`config.mk`:
```
export PLATFORM = asap7
export DESIGN_NAME = mmcm_reset_supervisor
export DESIGN_NICKNAME = d
export VERILOG_FILES = /design/src/rtl/mmcm_reset_supervisor.sv
export SDC_FILE = /design/constraint.sdc
export NUM_CORES = 1
export LEC_CHECK = 0
export ABC_AREA = 1
export BUFFER_PORTS_ARGS = -buffer_cell BUFx2_ASAP7_75t_R
export CORE_MARGIN = 2.5
export CORE_UTILIZATION = 50
export CORNER = BC
export CTS_BUF_LIST = BUFx8_ASAP7_75t_R
export DETAILED_ROUTE_END_ITERATION = 8
export GPL_TIMING_DRIVEN = 0
export PLACE_DENSITY = 0.74
export SYNTH_ARGS = -nofsm -noshare
export SYNTH_HDL_FRONTEND = slang
export SYNTH_SLANG_ARGS = --single-unit
```
`constraint.sdc`:
```
# times in ps, capacitances in fF
create_clock -name CLKIN1 -period 280 [get_ports CLKIN1]
set_input_delay 42 -clock CLKIN1 [delete_from_list [all_inputs] [get_ports CLKIN1]]
set_output_delay 42 -clock CLKIN1 [all_outputs]
set_load 1 [all_outputs]
```
`src/rtl/mmcm_reset_supervisor.sv`:
```
// MMCM reset/lock supervisor: pulses MMCM RST, waits for a stable LOCKED, retries on timeout.
// Optional LOCK_LOSS_CNT output is compiled in when LOCK_LOSS_CNT_EN is defined.
module mmcm_reset_supervisor #(
  parameter int RST_PULSE_CYCLES    = 16,
  parameter int LOCK_TIMEOUT_CYCLES = 4096,
  parameter int STABLE_CYCLES       = 256,
  parameter int MAX_RETRIES         = 7
) (
  input  logic       CLKIN1,
  input  logic       RST_N,
  input  logic       LOCKED,
  input  logic       FORCE_RESET,
  output logic       MMCM_RST,
  output logic       SYS_RST_N,
  output logic       LOCK_OK,
  output logic       FAIL,
  output logic [3:0] RETRY_CNT
`ifdef LOCK_LOSS_CNT_EN
  ,
  output logic [7:0] LOCK_LOSS_CNT
`endif
);

  localparam int MAX_A = (RST_PULSE_CYCLES > LOCK_TIMEOUT_CYCLES) ? RST_PULSE_CYCLES : LOCK_TIMEOUT_CYCLES;
  localparam int MAX_P = (MAX_A > STABLE_CYCLES) ? MAX_A : STABLE_CYCLES;
  localparam int CNT_W = $clog2(MAX_P) + 1;

  localparam logic [CNT_W-1:0] RST_LAST = CNT_W'(RST_PULSE_CYCLES - 1);
  localparam logic [CNT_W-1:0] TO_LAST  = CNT_W'(LOCK_TIMEOUT_CYCLES - 1);
  // The WAIT_LOCK cycle that first sees lock is the first good cycle, so STABLE needs one fewer.
  localparam logic [CNT_W-1:0] ST_LAST  = CNT_W'((STABLE_CYCLES > 1) ? STABLE_CYCLES - 2 : 0);
  localparam logic [3:0]       RETRY_MAX = 4'(MAX_RETRIES);

  typedef enum logic [2:0] {
    S_RESET,
    S_WAIT,
    S_STABLE,
    S_RUN,
    S_FAIL
  } state_t;

  logic             rst_meta_q, rst_sync_q;
  logic             lock_meta_q, lock_sync_q;
  state_t           state_q, state_d;
  logic [CNT_W-1:0] cnt_q, cnt_d;
  logic [3:0]       retry_q, retry_d;
  logic             mmcm_rst_q, sys_rst_n_q, lock_ok_q, fail_q;
  logic             run_lost;

  always_ff @(posedge CLKIN1 or negedge RST_N) begin
    if (!RST_N) begin
      rst_meta_q  <= 1'b0;
      rst_sync_q  <= 1'b0;
      lock_meta_q <= 1'b0;
      lock_sync_q <= 1'b0;
    end else begin
      rst_meta_q  <= 1'b1;
      rst_sync_q  <= rst_meta_q;
      lock_meta_q <= LOCKED;
      lock_sync_q <= lock_meta_q;
    end
  end

  always_comb begin
    state_d  = state_q;
    cnt_d    = cnt_q;
    retry_d  = retry_q;
    run_lost = 1'b0;
    if (FORCE_RESET) begin
      state_d = S_RESET;
      cnt_d   = '0;
      retry_d = '0;
    end else begin
      case (state_q)
        S_RESET: begin
          if (cnt_q == RST_LAST) begin
            state_d = S_WAIT;
            cnt_d   = '0;
          end else begin
            cnt_d = cnt_q + CNT_W'(1);
          end
        end
        S_WAIT: begin
          if (lock_sync_q) begin
            state_d = S_STABLE;
            cnt_d   = '0;
          end else if (cnt_q == TO_LAST) begin
            cnt_d = '0;
            if (retry_q == RETRY_MAX) begin
              state_d = S_FAIL;
            end else begin
              state_d = S_RESET;
              retry_d = retry_q + 4'd1;
            end
          end else begin
            cnt_d = cnt_q + CNT_W'(1);
          end
        end
        S_STABLE: begin
          if (!lock_sync_q) begin
            state_d = S_WAIT;
            cnt_d   = '0;
          end else if (cnt_q == ST_LAST) begin
            state_d = S_RUN;
            cnt_d   = '0;
          end else begin
            cnt_d = cnt_q + CNT_W'(1);
          end
        end
        S_RUN: begin
          if (!lock_sync_q) begin
            state_d  = S_RESET;
            cnt_d    = '0;
            retry_d  = '0;
            run_lost = 1'b1;
          end
        end
        S_FAIL: begin
          state_d = S_FAIL;
        end
        default: begin
          state_d = S_RESET;
          cnt_d   = '0;
        end
      endcase
    end
  end

  // Outputs decode the next state so they change on the same edge as the state register.
  always_ff @(posedge CLKIN1 or negedge RST_N) begin
    if (!RST_N) begin
      state_q     <= S_RESET;
      cnt_q       <= '0;
      retry_q     <= '0;
      mmcm_rst_q  <= 1'b1;
      sys_rst_n_q <= 1'b0;
      lock_ok_q   <= 1'b0;
      fail_q      <= 1'b0;
    end else if (rst_sync_q) begin
      state_q     <= state_d;
      cnt_q       <= cnt_d;
      retry_q     <= retry_d;
      mmcm_rst_q  <= (state_d == S_RESET) || (state_d == S_FAIL);
      sys_rst_n_q <= (state_d == S_RUN);
      lock_ok_q   <= (state_d == S_RUN);
      fail_q      <= (state_d == S_FAIL);
    end
  end

  assign MMCM_RST  = mmcm_rst_q;
  assign SYS_RST_N = sys_rst_n_q;
  assign LOCK_OK   = lock_ok_q;
  assign FAIL      = fail_q;
  assign RETRY_CNT = retry_q;

`ifdef LOCK_LOSS_CNT_EN
  logic [7:0] loss_q;

  always_ff @(posedge CLKIN1 or negedge RST_N) begin
    if (!RST_N) begin
      loss_q <= '0;
    end else if (rst_sync_q && run_lost && (loss_q != 8'hFF)) begin
      loss_q <= loss_q + 8'd1;
    end
  end

  assign LOCK_LOSS_CNT = loss_q;
`else
  logic unused_run_lost;
  assign unused_run_lost = run_lost;
`endif

endmodule
```
==> metrics.md, run 1 <==
| Metric | Value |
|---|---|
| PwrDens | 10800 nW/um^2 |
| Post-DRT Antenna Nets | 0 |
| WHS Path Cells | 1 |
| Syn avg cell area | 0.140 um^2 |
| Worst hold start | LOCKED |
| Slew @ Worst Pin | 95.9 ps |
| R2R depth | 9 |
| Fmax | ~4.5 GHz |
| Post-Synthesis Cell Area | 25.8 um^2 |
| Total gr overflow | 0 |
| M3 WL | 196 um |
| Row count | 25 |
| Crit share post-route | 79.5% |
| CTS root buffer | BUFx8 |
| Setup CP Type | flop to flop |
| Hold WC Path Type | input pin to flop |
| Global Route Usage Sum | between 3 and 4% |
| Post-CTS Setup Bufs | 0 |
| Area delta synth->final | 15.6% |
| Critical Path Source Type | flop |
| Vias in the first global route | about 1400 |
| Flops & latches, synth | 26 |
| Crit. End Element | flop |
| YS warnings | 1 |
| Setup slack, reg-to-reg | roughly 57 ps |
| Headroom to the max-slew limit | 70.0% |
| HPWL after detailed placement | about 290 um |
| Wire per inst | 1.37 um |
| Via Count | around 1500 |
| RD Place Congestion | 0.534 |
| Worst Skew | 1.74 ps |
| I/O Buffers | 10 |
| Nets | approximately 230 |
| M4 routed WL | 12 um |
| Final Hold Viols | 0 |
| Status | complete, no violations |
| Placed cell count | 270 |
| Maximum buffer depth of the clock tree | 2 |
| DRT iter0 DRCs | 51 |
| P_leak | 14.5 nW |
| Minimum clock period | roughly 220 ps |
| Yosys top cell by area | DFFASRHQNx1 |
| Clk sinks | 26 |
| Final WL | approximately 380 um |
| Die Wd | ~12 um |
| Core region area | 48.1 um^2 |
| ANT cells | 0 |
| First-pass GRT wire length | between 600 and 700 um |
| I/O pins | 12 |
| CP arrival | ~240 ps |
| Seq/Total Area, Yosys | 38.2% |
| Via density | 5.45 |
| Layout cell share with drive strength beyond 1 | 27.2% |
| Yosys top cell area share | about two fifths |
| # H-tree levels | 1 |
| Hold_buf cts | 0 |
| Mapped Cells | between 150 and 200 |
| Max Cap Violations | 0 |
| Clk pin slew, worst setup/hold paths | roughly 14 ps |
| RSZ-0062 raised after global routing | false |
| Wl on M2 | approximately 160 um |
| DRC | 0 |
| Post-synth cell types | 30 |
| Slew Limit Fails | 0 |
| CTS tree | done |
| Final setup violation count | 0 |
| Worst endpoint required time | 302 ps |
| Crit Reg-Reg Startpoint | cnt_q[4] |
| Skew-Pair Late Insertion Delay | between 30 and 40 ps |
| Hold Crit Endpoint | lock_meta_q |
| Die height | 12.2 um |
| Largest net degree at the start of global routing | 27 |
| Pre-antenna DRT Iters | 2 |
| Die ar. | 148 um^2 |
| Initial core utilization | 53.6% |
| Worst reg2reg endpoint | cnt_q[8] |
| # fillers | 259 |
| Clock buffer count from CTS | 3 |
| Crit path max fanout | 10 |
| CTS-repair resized insts | 0 |
| Layout Cells excl Fill | 274 |
| Area contributors post-synth | DFFASRHQNx1 38%, NOR2x2 9.6%, NOR2x1 6.8% |
| VDD IR max | 0.00253 V |
| Total negative slack | 0 ps |
==> power by group <==
group	leakage [nW]	internal [mW]	switching [mW]
registers	2.79	0.109	0.00984
logic	11.1	0.0372	0.0572
clock network	0.609	0.0648	0.0442
==> how the worst max path moves through the flow <==
stage	from	endpoint	slack, ps	depth (start not counted)
after floorplan	cnt_q[4]	cnt_q[0]	77	9
after global placement	cnt_q[4]	cnt_q[5]	64	9
after detailed placement	cnt_q[5]	cnt_q[1]	63	9
after CTS	cnt_q[5]	cnt_q[1]	60	9
after global routing	cnt_q[5]	cnt_q[8]	49	9
final	cnt_q[4]	cnt_q[8]	57	9
==> worst max-delay path, stage by stage, from the launching register on <==
cell and delay (ps):
DFFASRHQNx1 54, NOR2x2 21, NAND2x2 16, NOR2x2 17
NAND2x2 16, AOI22x1 12, AOI21x1 21, NOR2x2 15
BUFx12f 19, NOR2x2 9
==> cells in the mapped netlist (all sizes together) <==
master     count
AND2           9
OR3            1
INV           30
AO21           8
XOR2           6
NAND3          5
NOR2          37
XNOR2          2
DFFASRHQN     26
OAI21          8
AND4           1
AOI21         10
AOI22          1
TIEHI          1
NOR3           1
NAND2         21
OR4            3
OA21           2
AND3           7
BUF            5
==> sequential cells by signal, indices dropped and copies added, names as in the netlist <==
name / cells
MMCM_RST: 1
LOCK_OK: 1
RETRY_CNT: 4
rst_sync_q: 1
lock_sync_q: 1
state_q: 3
lock_meta_q: 1
cnt_q: 13
rst_meta_q: 1
==> layout by cell type (no fill, tap or decap) <==
master	Yosys	routed
AND3x1	6	6
BUFx8	0	4
AND4x1	1	1
AOI22x1	1	1
AOI21x1	10	10
OAI21x1	8	8
BUFx6f	1	1
NAND2x1	18	18
XOR2x2	6	6
OR3x1	1	1
DFFASRHQNx1	26	26
INVx1	28	28
NAND3x1	4	4
NAND3x2	1	1
NOR2x1	20	20
INVx4	1	1
NOR2x2	17	17
NAND2x2	3	3
NOR3x1	1	1
AND3x4	1	1
AND2x4	2	2
XNOR2x2	1	1
OR4x1	3	3
BUFx2	3	13
OA21x2	2	2
AO21x1	8	8
TIEHIx1	1	27
AND2x2	7	7
BUFx12f	1	1
INVx2	1	1
XNOR2x1	1	1
==> final cells by class <==
type	instances	area, um^2	share of cell area (%)
plain buffers	5	0.627	2.10
clock buffers	4	0.700	2.35
inverters	30	1.37	4.59
multi-input cells	122	13.9	46.6
flip-flops and latches	26	9.86	33.0
well taps	50	1.46	4.89
tie cells	27	1.18	3.96
repair buffers	10	0.729	2.44
==> layer usage <==
layer / up-vias / global-route usage [%] / share of wire (%)
M1: 617 / - / -
M2: 833 / 7.22 / 41
M3: 32 / 6.68 / 52
M4: 10 / 0.771 / 3.2
M5: 0 / 1.11 / 2.7
M6: 0 / 0 / 0
M7: - / 0 / 0
==> stage by stage <==
step                      power [mW]  hold slack, ps  setup WS (ps)  util, %  cell area [um^2]
final                          0.322            5.25           57.4     62.0              29.8
after global routing           0.333            4.10           49.3     62.0              29.8
after CTS                      0.324            4.30           59.8     62.0              29.8
after detailed placement       0.216            31.1           62.7     60.5              29.1
after global placement         0.215            31.3           64.0     60.5              29.1
after floorplan                0.200            16.2           76.5        -              26.9
==> logic make-up after synthesis <==
| kind of cell | Yosys count | share of synthesized area (%) |
|---|---|---|
| other | 1 | 0.169 |
| buffers and inverters | 35 | 7.74 |
| AOI/OAI and AO/OA | 29 | 12.2 |
| xor gates and xnor gates | 8 | 5.03 |
| DFF | 26 | 38.2 |
| and+or+nand+nor | 85 | 36.7 |
Power figures use the tool's default switching activity.
==> inputs of run 2 (changes only) <==
clock period = 207 ps   (was 280 ps; I/O delays follow)
==> metrics.md, run 2 (same netlist as run 1, synthesis figures left out) <==
| Metric | Value |
|---|---|
| Slew Limit Fails | 0 (unchanged) |
| Total power | 0.454 mW (was 0.322 mW) |
| Slew @ Worst Pin | 86.2 ps (was 95.9 ps) |
| I/O pins | 12 (unchanged) |
| PwrDens | 14200 nW/um^2 (was 10800 nW/um^2) |
| Via Count | 1620 (was 1492) |
| Fin area | 32.0 um^2 (was 29.8 um^2) |
| Clk pin slew, worst setup/hold paths | 14 ps (about the same) |
| Largest Register | cnt_q (unchanged) |
| Layout cell share with drive strength beyond 1 | 34.3% (was 27.2%) |
| Clk sinks | 26 (unchanged) |
| Setup CP Type | flop to flop (unchanged) |
| Final core occ | 66.6% (was 62.0%) |
| Register area | 9.86 um^2 (unchanged) |
| Final Hold Viols | 0 (unchanged) |
| Row count | 25 (unchanged) |
| Clock buffer count from CTS | 3 (unchanged) |
| Minimum clock period | 204 ps (was 223 ps) |
| I/O Buffers | 10 (unchanged) |
| Worst endpoint required time | 229 ps (was 302 ps) |
| Status | complete, no violations (unchanged) |
| Max reg flops | 13 (unchanged) |
| # fillers | 265 (was 259) |
| Leading cell types in the layout, fill and taps excluded | 28 x INVx1, 27 x TIEHIx1, 26 x DFFASRHQNx1 (unchanged) |
| Worst Skew | 1.82 ps (was 1.74 ps) |
| Fmax | 4.91 GHz (was 4.49 GHz) |
| Largest net degree at the start of global routing | 27 (unchanged) |
| Nets | 253 (was 229) |
| ANT cells | 0 (unchanged) |
| Via density | 5.44 (was 5.45) |
| Wire per inst | 1.38 um (was 1.37 um) |
| Multi-input gate area | 13.9 um^2 (unchanged) |
| Hold WC Path Type | input pin to flop (unchanged) |
| First-pass GRT wire length | 678 um (was 645 um) |
| Area delta synth->final | 24.1% (was 15.6%) |
| Die height | 12.2 um (unchanged) |
| CTS tree | done (unchanged) |
| Post-DRT Antenna Nets | 0 (unchanged) |
| Critical Path Source Type | flop (unchanged) |
| Most common cell after layout, fill and taps aside | INVx1 (unchanged) |
| Vias in the first global route | 1505 (was 1437) |
| VDD IR max | 0.00336 V (was 0.00253 V) |
| Initial core utilization | 53.6% (unchanged) |
| Layout Cells excl Fill | 298 (was 274) |
| Die Wd | 12.2 um (unchanged) |
| Final WL | 412 um (was 375 um) |
| # H-tree levels | 1 (unchanged) |
| Skew-Pair Late Insertion Delay | 35 ps (about the same) |
| P_leak | 17.0 nW (was 14.5 nW) |
| Die ar. | 148 um^2 (unchanged) |
| Placed cell count | 270 (unchanged) |
| Headroom to the max-slew limit | 73.1% (was 70.0%) |
| Crit path max fanout | 5 (was 10) |
| CTS root buffer | BUFx8 (unchanged) |
| Final setup violation count | 0 (unchanged) |
| Max Cap Violations | 0 (unchanged) |
| Crit share post-route | 98.5% (was 79.5%) |
| Core region area | 48.1 um^2 (unchanged) |
| Crit. End Element | flop (unchanged) |
| DRC | 0 (unchanged) |
| RD Place Congestion | 0.534 (unchanged) |
| Area after DPL | 29.1 um^2 (unchanged) |
| Total gr overflow | 0 (unchanged) |
| Global Route Usage Sum | 3.43% (was 3.27%) |
| Total negative slack | 0 ps (unchanged) |
| HPWL after detailed placement | 289 um (unchanged) |
| CP arrival | 226 ps (was 244 ps) |
| DRT iter0 DRCs | 54 (was 51) |
| Maximum buffer depth of the clock tree | 2 (unchanged) |
| RSZ-0062 raised after global routing | true (was false) |
| Pre-antenna DRT Iters | 2 (unchanged) |
run 2: changes by cell type in the layout (fill, tap and decap cells not counted):
| cell | previous run | this run |
|---|---|---|
| BUFx2 | 13 | 14 |
| BUFx3 | 0 | 21 |
| BUFx6f | 1 | 3 |
run 2: cell type report:
type,instances,share of cell area (%)
buffer,5,1.96
clock buffer,4,2.18
inverter,30,4.28
multi-input combinational,122,43.4
sequential,26,30.8
tap,50,4.55
tie,27,3.69
timing repair buffer,34,9.15
run 2: routing by layer:
metal  global-route usage [%]  vias to the layer above  routed length, um
M1                          -                      666                  -
M2                       7.41                      894                163
M3                       7.21                       48                221
M4                      0.771                       12                 17
M5                       1.11                        0                 10
M6                          0                        0                  0
M7                          0                        -                  0
run 2: repair_timing:
action,in CTS,in global routing
cloned,0,1
setup buffers,9,13
setup endpoints to repair,12,14
resized for setup,0,2
hold endpoints to repair,1,0
pin swaps,3,10
hold buffers,1,0
run 2: worst max-delay path, cell delays in order, from the launching register on:
cell	delay (ps)
DFFASRHQNx1	49
NOR2x1	17
NAND2x2	18
NOR2x2	15
NAND2x2	16
AOI22x1	11
AOI21x1	16
NOR2x2	16
BUFx6f	21
NOR2x2	7
run 2: path summary, 6_finish.rpt:
path,startpoint,endpoint,slack (ps),cells past startpoint
max reg2reg,cnt_q[0],cnt_q[4],3,9
min reg2reg,rst_meta_q,rst_sync_q,31,1
min,LOCKED,lock_meta_q,6,2
max,cnt_q[0],cnt_q[4],3,9
min in group asynchronous,RST_N,LOCK_OK,8,1
max in group asynchronous,RST_N,MMCM_RST,162,1
run 2: metrics by stage:
step / worst slack (ps) / hold WS [ps]
2_1_floorplan: 3.53 / 5.26
3_3_place_gp: -9.04 / 31.3
3_5_place_dp: -10.3 / 31.1
4_1_cts: -0.301 / 5.26
5_1_grt: -5.24 / 5.11
6_report: 3.19 / 6.21
run 2: report_power, final:
group,switching [mW],total [mW],internal [mW]
combinational,0.0833,0.148,0.0646
sequential,0.0121,0.159,0.147
clock,0.0597,0.147,0.0876
